[src/rtl/pcecd_phase_sequencer.sv]
// Target-side bus phase sequencer: collects a command over REQ/ACK, holds it for an
// executor, then returns the status and message bytes before releasing the bus.
module pcecd_phase_sequencer #(
    parameter int CMD_MAX = 12
) (
    input  logic       i_clk,
    input  logic       i_rst,
    input  logic       i_sel,
    input  logic       i_ack,
    input  logic       i_bus_rst,
    input  logic [7:0] i_db,
    output logic [7:0] o_db,
    output logic       o_bsy,
    output logic       o_req,
    output logic       o_msg,
    output logic       o_cd,
    output logic       o_io,
    output logic [2:0] o_phase,
    output logic       o_cmd_valid,
    output logic [4:0] o_cmd_len,
    input  logic [3:0] i_cmd_rd_addr,
    output logic [7:0] o_cmd_rd_data,
    input  logic       i_done,
    input  logic [7:0] i_status,
    input  logic [7:0] i_message,
    output logic       o_irq_done,
    output logic       o_rst_seen
);

    typedef enum logic [2:0] {
        BUS_FREE   = 3'd0,
        COMMAND    = 3'd1,
        EXECUTE    = 3'd2,
        STATUS     = 3'd3,
        MESSAGE_IN = 3'd4
    } state_t;

    state_t     state_reg;
    logic [3:0] sig_reg;            // {bsy, msg, cd, io}
    logic       req_reg;
    logic [7:0] db_reg;
    logic [7:0] msg_latch_reg;
    logic [4:0] count_reg;
    logic       cmd_valid_reg;
    logic       irq_done_reg;
    logic       rst_seen_reg;
    logic       bus_rst_d_reg;

    logic                   bus_rst_edge;
    logic                   buf_we;
    logic [4:0]             req_len;
    logic [CMD_MAX*8-1:0]   cmd_flat;
    logic [7:0]             rd_data;

    function automatic logic [3:0] phase_bits(input state_t s);
        case (s)
            COMMAND:    return 4'b1010;
            EXECUTE:    return 4'b1000;
            STATUS:     return 4'b1011;
            MESSAGE_IN: return 4'b1111;
            default:    return 4'b0000;
        endcase
    endfunction

    assign bus_rst_edge = i_bus_rst & ~bus_rst_d_reg;

    // Bytes past CMD_MAX are acknowledged but dropped.
    assign buf_we = !i_rst && !bus_rst_edge && (state_reg == COMMAND) && req_reg && i_ack
                    && (count_reg < 5'(CMD_MAX));

    genvar gi;
    generate
        for (gi = 0; gi < CMD_MAX; gi++) begin : g_cmd_buf
            logic [7:0] entry_reg;
            always_ff @(posedge i_clk) begin
                if (buf_we && count_reg == 5'(gi)) begin
                    entry_reg <= i_db;
                end
            end
            assign cmd_flat[gi*8 +: 8] = entry_reg;
        end
    endgenerate

    always_comb begin
        rd_data = 8'h00;
        for (int i = 0; i < CMD_MAX; i++) begin
            if (i_cmd_rd_addr == 4'(i)) begin
                rd_data = cmd_flat[i*8 +: 8];
            end
        end
    end

    // Command group in opcode bits [7:5] selects the CDB length.
    always_comb begin
        case (cmd_flat[7:5])
            3'd0, 3'd3, 3'd4: req_len = 5'd6;
            3'd5:             req_len = (CMD_MAX < 12) ? 5'(CMD_MAX) : 5'd12;
            default:          req_len = 5'd10;
        endcase
    end

    always_ff @(posedge i_clk) begin
        bus_rst_d_reg <= i_bus_rst;
        irq_done_reg  <= 1'b0;
        rst_seen_reg  <= 1'b0;
        if (i_rst) begin
            state_reg     <= BUS_FREE;
            sig_reg       <= 4'b0000;
            req_reg       <= 1'b0;
            db_reg        <= 8'h00;
            msg_latch_reg <= 8'h00;
            count_reg     <= 5'd0;
            cmd_valid_reg <= 1'b0;
            bus_rst_d_reg <= 1'b0;
        end else if (bus_rst_edge) begin
            state_reg     <= BUS_FREE;
            sig_reg       <= 4'b0000;
            req_reg       <= 1'b0;
            db_reg        <= 8'h00;
            count_reg     <= 5'd0;
            cmd_valid_reg <= 1'b0;
            rst_seen_reg  <= 1'b1;
        end else begin
            case (state_reg)
                BUS_FREE: begin
                    if (i_sel && !i_bus_rst) begin
                        state_reg <= COMMAND;
                        sig_reg   <= phase_bits(COMMAND);
                        req_reg   <= 1'b1;
                        count_reg <= 5'd0;
                    end
                end
                COMMAND: begin
                    if (req_reg) begin
                        if (i_ack) begin
                            req_reg <= 1'b0;
                            if (count_reg < 5'(CMD_MAX)) begin
                                count_reg <= count_reg + 5'd1;
                            end
                        end
                    end else if (!i_ack) begin
                        if (count_reg == req_len) begin
                            state_reg     <= EXECUTE;
                            sig_reg       <= phase_bits(EXECUTE);
                            cmd_valid_reg <= 1'b1;
                        end else begin
                            req_reg <= 1'b1;
                        end
                    end
                end
                EXECUTE: begin
                    if (i_done) begin
                        state_reg     <= STATUS;
                        sig_reg       <= phase_bits(STATUS);
                        db_reg        <= i_status;
                        req_reg       <= 1'b1;
                        msg_latch_reg <= i_message;
                        cmd_valid_reg <= 1'b0;
                    end
                end
                STATUS: begin
                    if (req_reg) begin
                        if (i_ack) begin
                            req_reg <= 1'b0;
                        end
                    end else if (!i_ack) begin
                        state_reg <= MESSAGE_IN;
                        sig_reg   <= phase_bits(MESSAGE_IN);
                        db_reg    <= msg_latch_reg;
                        req_reg   <= 1'b1;
                    end
                end
                MESSAGE_IN: begin
                    if (req_reg) begin
                        if (i_ack) begin
                            req_reg <= 1'b0;
                        end
                    end else if (!i_ack) begin
                        state_reg    <= BUS_FREE;
                        sig_reg      <= 4'b0000;
                        db_reg       <= 8'h00;
                        irq_done_reg <= 1'b1;
                    end
                end
                default: begin
                    state_reg     <= BUS_FREE;
                    sig_reg       <= 4'b0000;
                    req_reg       <= 1'b0;
                    db_reg        <= 8'h00;
                    cmd_valid_reg <= 1'b0;
                end
            endcase
        end
    end

    assign o_phase       = state_reg;
    assign o_bsy         = sig_reg[3];
    assign o_msg         = sig_reg[2];
    assign o_cd          = sig_reg[1];
    assign o_io          = sig_reg[0];
    assign o_req         = req_reg;
    assign o_db          = db_reg;
    assign o_cmd_valid   = cmd_valid_reg;
    assign o_cmd_len     = count_reg;
    assign o_cmd_rd_data = rd_data;
    assign o_irq_done    = irq_done_reg;
    assign o_rst_seen    = rst_seen_reg;

endmodule
[config.mk]
export PLATFORM = ihp-sg13g2
export DESIGN_NAME = pcecd_phase_sequencer
export DESIGN_NICKNAME = d
export VERILOG_FILES = /design/src/rtl/pcecd_phase_sequencer.sv
export SDC_FILE = /design/constraint.sdc
export NUM_CORES = 1
export LEC_CHECK = 0
export BUFFER_PORTS_ARGS = -buffer_cell sg13g2_buf_2
export CAP_MARGIN = 15
export CELL_PAD_IN_SITES_DETAIL_PLACEMENT = 1
export CELL_PAD_IN_SITES_GLOBAL_PLACEMENT = 1
export CORE_UTILIZATION = 50
export DETAILED_ROUTE_END_ITERATION = 10
export GPL_TIMING_DRIVEN = 0
export PLACE_DENSITY_LB_ADDON = 0.15
export SLEW_MARGIN = 20
export SYNTH_ARGS = -nofsm -noshare
export SYNTH_HDL_FRONTEND = slang
export SYNTH_SLANG_ARGS = --single-unit
[constraint.sdc]
create_clock -name i_clk -period 3.69 [get_ports i_clk]
set_clock_uncertainty 0.2 [all_clocks]
set_input_delay 0.738 -clock i_clk [delete_from_list [all_inputs] [get_ports i_clk]]
set_output_delay 0.738 -clock i_clk [all_outputs]
set_load 0.05 [all_outputs]
# Word level (Yosys, flattened, before mapping)
# Cells that the tools add are included.
# W data, S select, Z words.
[totals]
ff_bits = 129
out_inout_bits = 32
word_cells = 167
[op_classes]
add_sub_neg = 1
magnitude_cmp = 1
eq_ne = 42
muxes = 58
bitwise = 6
reduce_logical = 37
[ops]
columns = ["cell", "count"]
rows = [
  ["$mux W8", 17],
  ["$mux W4", 9],
  ["$pmux W8 S4", 1],
  ["$mux W3", 9],
  ["$eq A5 B3 Y1 const B", 4],
  ["$eq A5 B4 Y1 const B", 4],
  ["$mux W5", 4],
  ["$ne A2 B2 Y1 const B", 10],
  ["$pmux W4 S5", 1],
  ["$logic_and A1 B1 Y1", 18],
  ["$eq A4 B3 Y1 const B", 4],
  ["$eq A4 B4 Y1 const B", 4],
  ["$pmux W3 S5", 1],
  ["$mux W1", 12],
  ["$eq A5 B2 Y1 const B", 2],
  ["$pmux W5 S2", 1],
  ["$reduce_and A5 Y1", 2],
  ["$eq A3 B2 Y1 const B", 3],
  ["$eq A3 B3 Y1 const B", 3],
  ["$reduce_and A9 Y1", 1],
  ["$eq A4 B2 Y1 const B", 2],
  ["$pmux W4 S2", 1],
  ["$logic_not A3 Y1", 2],
  ["$reduce_and A6 Y1", 1],
  ["20 further kinds", 29],
]

# Depth between registers and ports, before layout
# Gate-level depths: netlist (run 1).
[logic_depth]
depth_word = 13
ltp_mapped = 8

# Worst setup path before layout (run 1)
# OpenSTA, ideal clock, no wires.
[synth_timing]
path_kind = "input port to output port"
from = "input i_cmd_rd_addr[0]"
to = "output o_cmd_rd_data[2]"
arrival_time_ns = 1.762
slack_ns = 0.990
stages = 6
n_path_buf = 3
cell_sequence = "buf_2 -> buf_4 -> buf_2 -> mux4_1 -> a22oi_1 -> o21ai_1"
[synth_via]
elab_chain_len = 13
elab_cells_between_ends = 24
cone_classes = "11 x eq/ne; 12 x mux; 1 x reduce/logical"
[synth_rtl]
columns = ["element", "line", "source"]
rows = [
  ["from (decl)", "21", "input logic [3:0] i_cmd_rd_addr,"],
  ["$logic_not A4 Y1", "87", "if (i_cmd_rd_addr == 4'(i)) begin"],
  ["$mux W8 (11 in a row)", "87", ""],
  ["$mux W8 (*)", "87", ""],
  ["to (decl)", "22", "output logic [7:0] o_cmd_rd_data,"],
]
# Mark *: on every way between the ends. The rest lies on a longest branch, timed or not.

# Final worst setup path (run 1)
[layout_timing]
from = "input i_cmd_rd_addr[0]"
to = "output o_cmd_rd_data[5]"
# Same word-level chain as after synthesis.

==> results of run 1 <==
per-layer routing:
| metal | up-vias | global-route usage | wire length [um] |
|---|---|---|---|
| Metal1 | 2598 | - | - |
| Metal2 | 2337 | 0.266 | 14800 |
| Metal3 | 76 | 0.147 | 10800 |
| Metal4 | 0 | 0 | 379 |
| Metal5 | - | 0 | 0 |
cell families after synthesis:
group,count (synthesis),synth area share
multiplexers,127,0.205
AND/OR/NAND/NOR,167,0.128
flip-flops,128,0.525
buffers and inverters,67,0.0618
AO/OA/AOI/OAI,94,0.0785
XOR/XNOR,1,0.00122
other,1,0.000608
power by group through the flow:
stage	Clock [mW]	Combinational, mW	Sequential [mW]
after detailed placement	0	0.163	1.92
after global routing	1.89	0.184	1.90
after floorplan	0	0.103	1.92
after global placement	0	0.152	1.92
final	1.80	0.169	1.90
after CTS	1.82	0.164	1.90
cell usage after synthesis:
library cell   instances
dfrbpq_1             128
buf_8                  7
a22oi_1               22
and2_1                10
a221oi_1               7
mux4_1                 7
tiehi                  1
nor3_2                 2
nand2_2                3
or3_1                  3
nand3b_1               4
or4_1                  1
nand2b_1              21
nor2_2                 2
a21o_1                 2
inv_1                 10
and4_2                 1
buf_4                 11
xnor2_1                1
buf_1                 18
nor4_1                 3
nand3_1               18
a21oi_1               37
and3_1                 2
mux2_1               120
nor3_1                 6
nor2b_1               27
nor2b_2                2
nand2b_2               2
nand4_1                4
buf_2                 14
or2_1                  8
dlygate4sd2_1          7
nor2_1                21
nand2_1               27
o21ai_1               26
per-stage QoR:
stage	cells	hold slack [ns]	utilization	setup slack, ns	total power [mW]
6_report	854	0.0600	0.650	0.392	3.88
3_5_place_dp	805	0.0523	0.586	0.411	2.08
5_1_grt	854	0.0817	0.650	0.283	3.98
2_1_floorplan	712	0.0389	-	0.990	2.03
3_3_place_gp	773	0.0500	0.576	0.880	2.07
4_1_cts	854	0.0604	0.650	0.402	3.88
worst max path at each step:
stage / from / end / slack, ns
after floorplan: i_cmd_rd_addr[0] / o_cmd_rd_data[2] / 0.99
final: i_cmd_rd_addr[0] / o_cmd_rd_data[5] / 0.39
after global routing: i_cmd_rd_addr[0] / o_cmd_rd_data[5] / 0.28
after detailed placement: i_cmd_rd_addr[0] / o_cmd_rd_data[5] / 0.41
after global placement: i_cmd_rd_addr[0] / o_cmd_rd_data[5] / 0.88
after CTS: i_cmd_rd_addr[0] / o_cmd_rd_data[5] / 0.40
area by class of cell:
cell class	instances	area, sq um
multi-input combinational	389	4920
tie	128	929
fill	1404	8140
timing repair buffer	93	786
inverter	10	54.4
buffer	57	684
clock buffer	49	1500
sequential	128	6270
worst reg2reg max path: stages, from the launching register on:
cell      delay [ns]
dfrbpq_1        0.21
buf_8           0.10
buf_1           0.15
nor3_2          0.26
and3_1          0.23
nand2_1         0.10
buf_4           0.15
mux2_1          0.17
==> metrics.cfg, run 1 <==
[status]
status=complete, but fails checks
violations=max-fanout violations

[min_path]
hold_path.class=register to register
whs_path_depth=1
holdPathEnd=o_rst_seen$_SDFF_PP0_
hp-start=bus_rst_d_reg$_SDFF_PP0_

[route]
wl_per_cell_um=30.4
via_per_inst=5.87
ant_nets=0
drt_wl_total_mm=26.0
drt-initial-drc-count=250
vias=5011
drc=0
dr.pass1.iters=4

[timing]
fmax_mhz=303
slew_headroom=0.858
period_share=0.894
drv_fanout=1
worstMarginPinSlew_ns=0.355
fin_tns_setup_ns=0
setup_viol=0
slew_violations=0
hold_viol_final=0
fin_crit_ns=3.30
rsz0062_at_grt=no

[layout]
largest_reg_flops=96
antenna_cells=0
most-common-layout-cells=dfrbpq_1, tiehi, mux2_1, buf_2, buf_1
fin_nets=890
area_growth_pct=26.9
final_cell_area_sq_um=15200
drive_gt1_frac=0.180

[critical_path]
cp-start-kind=input port
cp_max_fo=8
r2r_cells=7
path_class=input port to output port
crit_chain=buf_2 -> buf_4 -> buf_1 -> buf_2 -> buf_1 -> mux4_1 -> o21ai_1 -> o21ai_1 -> buf_2
rrSetupSlack_ns=1.99
slowest_stage=mux4_1
timing.rr.end=g_cmd_buf[9].entry_reg[5]$_DFFE_PP_
cp_top_family=buffers and inverters
cp_slowest_stage_delay_ns=0.32
cp_num_cells=9
crit_top_cell=buf_2
worstPathArrival_ns=2.36
cp_num_buf_inv=6
endpoint_kind=output port
reg2reg_from=sig_reg[2]$_SDFFE_PP0P_
required_ns=2.75

[global_route]
grt_remaining_overflow=0
grt_max_degree=17
grt_antenna_before_repair=0
grt_pass1_wl_mm=40.1
grt_pass1_vias=5473
grt_use_total=0.100

[flow_run]
maxCapViolCount=0

[die]
die_area_sq_um=35900
ios=66
rows=40
start_util=0.513
tap_cells=0
core_sq_um=23300
die_width_um=190
die_h_um=190

[power_and_ir_drop]
p_seq_frac=0.491
p_comb_frac=0.044
power_density_nw_per_um2=256
leakagePower_nw=534
p_sw_mw=0.630
clockPowerShare=0.465
p_int_mw=3.25
swShare=0.162
peakVddDrop_mv=3.18

[clock_tree]
cts_inserted_buffers=49
clock_path_buffers=3
root_buffer=buf_8
cts_tree=built
cts.clk_slew.worst_paths_ns=0.02
cts-htree-levels=5
cts_resized=0
ctsHoldBuffers=0
cts_setup_buffers=0
clock_sinks=128
worstSkewPairLatency_ns=0.37

[synth]
synth_area_sq_um=11900
synth_top_area_frac=0.525
yosys-top-cells-area=dfrbpq_1, mux2_1, a21oi_1
synth-seq-cells=128
ys_seq_area_frac=0.525
yosysTopAreaCell=dfrbpq_1
ys_types=36
ys.warnings.count=1
syn_area_per_cell_sq_um=20.4
synth_cells=585

[place]
gp_congestion=0.530
placed_area_sq_um=13600
dp_hpwl_mm=18.9
io_buffers=61

Note: power is estimated with default switching activity, not from simulation.
==> run 2, diff against run 1 <==
- CORE_UTILIZATION: 50 -> 35
==> run 2 against run 1 <==
Against the previous run:
- the run still ends with max-fanout violations unresolved
- clock-buffer cell count did not move
- via count is 1.6% lower
- combinational power is essentially flat
- final cell count unchanged
- worst setup slack worse by 0.098 ns
- design area unchanged
- flip-flop and latch count unchanged
- first-iteration DRC count fell by 18%
- core utilization down 20 points
- highest routed layer unchanged
==> metrics.cfg, run 2 (same netlist as run 1, synthesis figures left out) <==
[status]
status=complete, but fails checks  ; unchanged
violations=max-fanout violations  ; unchanged

[place]
io_buffers=61  ; unchanged
dp.cells=805  ; unchanged
placed_area_sq_um=13600  ; unchanged
dp_hpwl_mm=20.3  ; was 18.9 mm
gp_congestion=0.470  ; was 0.530

[clock_tree]
clock_sinks=128  ; unchanged
cts_inserted_buffers=49  ; unchanged
cts_tree=built  ; unchanged
cts_resized=0  ; unchanged
cts.clk_slew.worst_paths_ns=0.02  ; about the same
ctsHoldBuffers=0  ; unchanged
worstSkewPairLatency_ns=0.37  ; about the same
clock_path_buffers=3  ; unchanged
cts_setup_buffers=0  ; unchanged
cts-htree-levels=5  ; unchanged
root_buffer=buf_8  ; unchanged

[die]
start_util=0.357  ; was 0.513
die_width_um=220  ; was 190 um
die_h_um=220  ; was 190 um
ios=66  ; unchanged
die_area_sq_um=48300  ; was 35900 sq um
tap_cells=0  ; unchanged
rows=48  ; was 40
core_sq_um=33400  ; was 23300 sq um

[critical_path]
required_ns=2.75  ; about the same
path_class=input port to output port  ; unchanged
worstPathArrival_ns=2.46  ; was 2.36 ns
endpoint_kind=output port  ; unchanged
cp_max_fo=8  ; unchanged
cp-start-kind=input port  ; unchanged

[power_and_ir_drop]
p_int_mw=3.25  ; about the same
leakagePower_nw=1170  ; was 534 nW
peakVddDrop_mv=2.36  ; was 3.18 mV
power_density_nw_per_um2=256  ; about the same
clockPowerShare=0.466  ; was 0.465
p_comb_frac=0.043  ; was 0.044
p_sw_mw=0.633  ; was 0.630 mW
p_seq_frac=0.490  ; was 0.491
swShare=0.163  ; was 0.162

[global_route]
grt_pass1_vias=5585  ; was 5473
grt_pass1_wl_mm=41.4  ; was 40.1 mm
grt_antenna_before_repair=0  ; unchanged
grt_remaining_overflow=0  ; unchanged
grt_max_degree=17  ; unchanged
grt_use_total=0.0770  ; was 0.100

[timing]
slew_violations=0  ; unchanged
fin_crit_ns=3.40  ; was 3.30 ns
fin_tns_setup_ns=0  ; unchanged
hold_viol_final=0  ; unchanged
drv_fanout=1  ; unchanged
period_share=0.920  ; was 0.894
worstMarginPinSlew_ns=0.413  ; was 0.355 ns
fin_hold_ws_ns=0.0560  ; was 0.0600 ns
setup_viol=0  ; unchanged
rsz0062_at_grt=no  ; unchanged
fmax_mhz=294  ; was 303 MHz
slew_headroom=0.835  ; was 0.858

[layout]
multi_input_area_sq_um=4920  ; unchanged
antenna_cells=0  ; unchanged
post-route-util=0.453  ; was 0.650
fill_cells=2210  ; was 1404
ff_latch_area_sq_um=6270  ; unchanged
fin_nets=890  ; unchanged
drive_gt1_frac=0.180  ; unchanged
final_cell_area_sq_um=15200  ; unchanged
most-common-layout-cells=dfrbpq_1, tiehi, mux2_1, buf_2, buf_1  ; unchanged
stdcell_count=854  ; unchanged
area_growth_pct=26.9  ; unchanged
largest_reg_flops=96  ; unchanged

[route]
vias=4933  ; was 5011
drt_wl_total_mm=27.1  ; was 26.0 mm
ant_nets=0  ; unchanged
drc=0  ; unchanged
dr.pass1.iters=4  ; unchanged
drt-initial-drc-count=206  ; was 250
wl_per_cell_um=31.8  ; was 30.4 um
via_per_inst=5.78  ; was 5.87

[flow_run]
maxCapViolCount=0  ; unchanged

[min_path]
hold_path.class=register to register  ; unchanged

-- run 2: cell counts in the layout (fill, tap and decap cells not counted) --
Identical to the previous run, type by type.
-- run 2: layout make-up --
type / count / share of cell area
flip-flops and latches: 128 / 0.414
inverters: 10 / 0.00359
multi-input cells: 389 / 0.325
clock buffers: 49 / 0.0993
repair buffers: 93 / 0.0518
tie cells: 128 / 0.0613
plain buffers: 57 / 0.0451
-- run 2: metal layers --
layer	vias to the layer above	track usage	routed length, um
Metal5	-	0	0
Metal4	0	0.00182	349
Metal3	55	0.126	12200
Metal2	2296	0.187	14600
Metal1	2582	-	-
-- run 2: worst max-delay path: stages --
cell	delay, ns
buf_2	0.08
buf_1	0.21
buf_2	0.15
buf_1	0.27
buf_2	0.19
buf_1	0.24
a221oi_1	0.10
nor3_1	0.17
or3_1	0.15
buf_2	0.15
-- run 2: power groups by stage --
stage | logic, mW | clock network [mW] | registers (mW)
floorplan | 0.103 | 0 | 1.92
global placement | 0.157 | 0 | 1.92
detailed placement | 0.167 | 0 | 1.92
CTS | 0.168 | 1.83 | 1.90
global route | 0.187 | 1.90 | 1.90
finish | 0.169 | 1.81 | 1.90
-- run 2: metrics by stage --
step	power (mW)	worst slack, ns
detailed placement	2.09	0.253
finish	3.88	0.294
global placement	2.07	0.776
floorplan	2.03	0.990
global route	3.99	0.139
CTS	3.90	0.250
-- run 2: path summary, 6_finish.rpt --
path	end	slack, ns	startpoint	cells after the start
min reg2reg	o_rst_seen$_SDFF_PP0_	0.06	bus_rst_d_reg$_SDFF_PP0_	1
min	o_rst_seen$_SDFF_PP0_	0.06	bus_rst_d_reg$_SDFF_PP0_	1
max	o_cmd_rd_data[0]	0.29	i_cmd_rd_addr[1]	10
max reg2reg	o_db[4]$_SDFFE_PP0P_	1.98	sig_reg[2]$_SDFFE_PP0P_	9
==> run 3, diff against run 2 <==
- BUFFER_PORTS_ARGS: -buffer_cell sg13g2_buf_2 -> unset
- DONT_BUFFER_PORTS: unset -> 1
==> run 3 against run 2 <==
Against the previous run:
- critical endpoint is now o_cmd_rd_data[6]
- die area stayed put
- fmax fell by 2.2%
- global-route usage fell by 0.060 points
- flip-flop and latch count unchanged
- the run still ends with max-fanout violations unresolved
==> metrics.cfg, run 3 (same netlist as run 1, synthesis figures left out) <==
[place]
dp_hpwl_mm=19.8  ; was 20.3 mm
gp_congestion=0.463  ; was 0.470
io_buffers=0  ; was 61

[layout]
fin_nets=829  ; was 890
largest_reg_flops=96  ; unchanged
antenna_cells=0  ; unchanged
area_growth_pct=22.3  ; was 26.9%
drive_gt1_frac=0.119  ; was 0.180
most-common-layout-cells=dfrbpq_1, tiehi, mux2_1, buf_1, buf_8  ; was dfrbpq_1, tiehi, mux2_1, buf_2, buf_1

[die]
core_sq_um=33400  ; unchanged
ios=66  ; unchanged
start_util=0.357  ; unchanged
die_h_um=220  ; unchanged
tap_cells=0  ; unchanged
die_width_um=220  ; unchanged
rows=48  ; unchanged
die_area_sq_um=48300  ; unchanged

[route]
ant_nets=0  ; unchanged
dr.pass1.iters=5  ; was 4
drt-initial-drc-count=245  ; was 206
drt_wl_total_mm=26.8  ; was 27.1 mm
via_per_inst=5.96  ; was 5.78
drc=0  ; unchanged
wl_per_cell_um=33.7  ; was 31.8 um
vias=4724  ; was 4933

[clock_tree]
clock_sinks=128  ; unchanged
cts.clk_slew.worst_paths_ns=0.02  ; about the same
root_buffer=buf_8  ; unchanged
cts_inserted_buffers=49  ; unchanged
ctsHoldBuffers=0  ; unchanged
cts_tree=built  ; unchanged
worstSkewPairLatency_ns=0.37  ; about the same
clock_path_buffers=3  ; unchanged
cts-htree-levels=5  ; unchanged
cts_setup_buffers=0  ; unchanged

[global_route]
grt_max_degree=17  ; unchanged
grt_use_total=0.0764  ; was 0.0770
grt_pass1_vias=5321  ; was 5585
grt_antenna_before_repair=0  ; unchanged
grt_remaining_overflow=0  ; unchanged
grt_pass1_wl_mm=40.6  ; was 41.4 mm

[timing]
worstMarginPinSlew_ns=0.618  ; was 0.413 ns
period_share=0.941  ; was 0.920
drv_fanout=1  ; unchanged
fin_crit_ns=3.47  ; was 3.40 ns
setup_viol=0  ; unchanged
fin_hold_ws_ns=0.0592  ; was 0.0560 ns
slew_violations=0  ; unchanged
slew_headroom=0.754  ; was 0.835
fmax_mhz=288  ; was 294 MHz
rsz0062_at_grt=no  ; unchanged
fin_tns_setup_ns=0  ; unchanged
hold_viol_final=0  ; unchanged

[critical_path]
path_class=input port to output port  ; unchanged
crit_top_cell=buf_2  ; unchanged
required_ns=2.75  ; about the same
cp-start-kind=input port  ; unchanged
endpoint_kind=output port  ; unchanged
cp_max_fo=8  ; unchanged
worstPathArrival_ns=2.53  ; was 2.46 ns
crit_chain=buf_2 -> buf_1 -> buf_2 -> buf_1 -> buf_2 -> buf_2 -> mux4_1 -> a21oi_1 -> o21ai_1  ; was buf_2 -> buf_1 -> buf_2 -> buf_1 -> buf_2 -> buf_1 -> a221oi_1 -> nor3_1 -> or3_1 -> buf_2
cp_slowest_stage_delay_ns=0.48  ; was 0.27 ns
slowest_stage=o21ai_1  ; was buf_1

[power_and_ir_drop]
power_mw=3.85  ; was 3.88 mW
power_density_nw_per_um2=264  ; was 256 nW/um^2
peakVddDrop_mv=4.41  ; was 2.36 mV
leakagePower_nw=1200  ; was 1170 nW

[min_path]
hold_path.class=register to register  ; unchanged

[status]
violations=max-fanout violations  ; unchanged
status=complete, but fails checks  ; unchanged

[flow_run]
maxCapViolCount=0  ; unchanged

==> run 3: cell count changes in the layout (fill, tap and decap cells not counted) <==
cell	before	now
buf_2	75	15
buf_1	50	49
==> run 3: repair_timing <==
action | CTS | global route
gates resized for setup | 0 | 1
hold endpoints to repair | 0 | 0
endpoints found under the setup margin | 0 | 1
==> run 3: power breakdown <==
part	internal, mW	switching, mW
Sequential	1.90	0.0125
Clock	1.28	0.516
Combinational	0.0535	0.0893
==> run 3: stage by stage <==
stage          utilization  setup WS [ns]  instances  cell area (sq um)
2_1_floorplan            -          0.990        712              12900
3_3_place_gp         0.385          0.619        712              12900
3_5_place_dp         0.392         0.0927        744              13100
4_1_cts              0.437         0.0820        793              14600
5_1_grt              0.437         0.0752        793              14600
6_report             0.437          0.218        793              14600
==> run 3: layout make-up <==
type | count | area [sq um]
fill | 2216 | 18800
inverter | 10 | 54.4
timing repair buffer | 32 | 234
tie | 128 | 929
buffer | 57 | 684
clock buffer | 49 | 1500
sequential | 128 | 6270
multi-input combinational | 389 | 4920
==> run 3: worst max-delay path: cells and delay by family <==
family / cells / cell delay, ns
AO/OA/AOI/OAI: 2 / 0.55
buffers and inverters: 6 / 1.10
multiplexers: 1 / 0.13
==> run 3: final timing paths <==
kind | startpoint | endpoint | slack [ns] | depth (start not counted)
worst max register to register | sig_reg[2]$_SDFFE_PP0P_ | o_db[4]$_SDFFE_PP0P_ | 1.74 | 9
worst min register to register | bus_rst_d_reg$_SDFF_PP0_ | o_rst_seen$_SDFF_PP0_ | 0.06 | 1
worst min-delay path | bus_rst_d_reg$_SDFF_PP0_ | o_rst_seen$_SDFF_PP0_ | 0.06 | 1
worst max-delay path | i_cmd_rd_addr[1] | o_cmd_rd_data[6] | 0.22 | 9
==> run 3: layer usage <==
metal | wire [um] | global-route usage
Metal2 | 14000 | 0.182
Metal4 | 290 | 0
Metal3 | 12500 | 0.128
Metal5 | 0 | 0
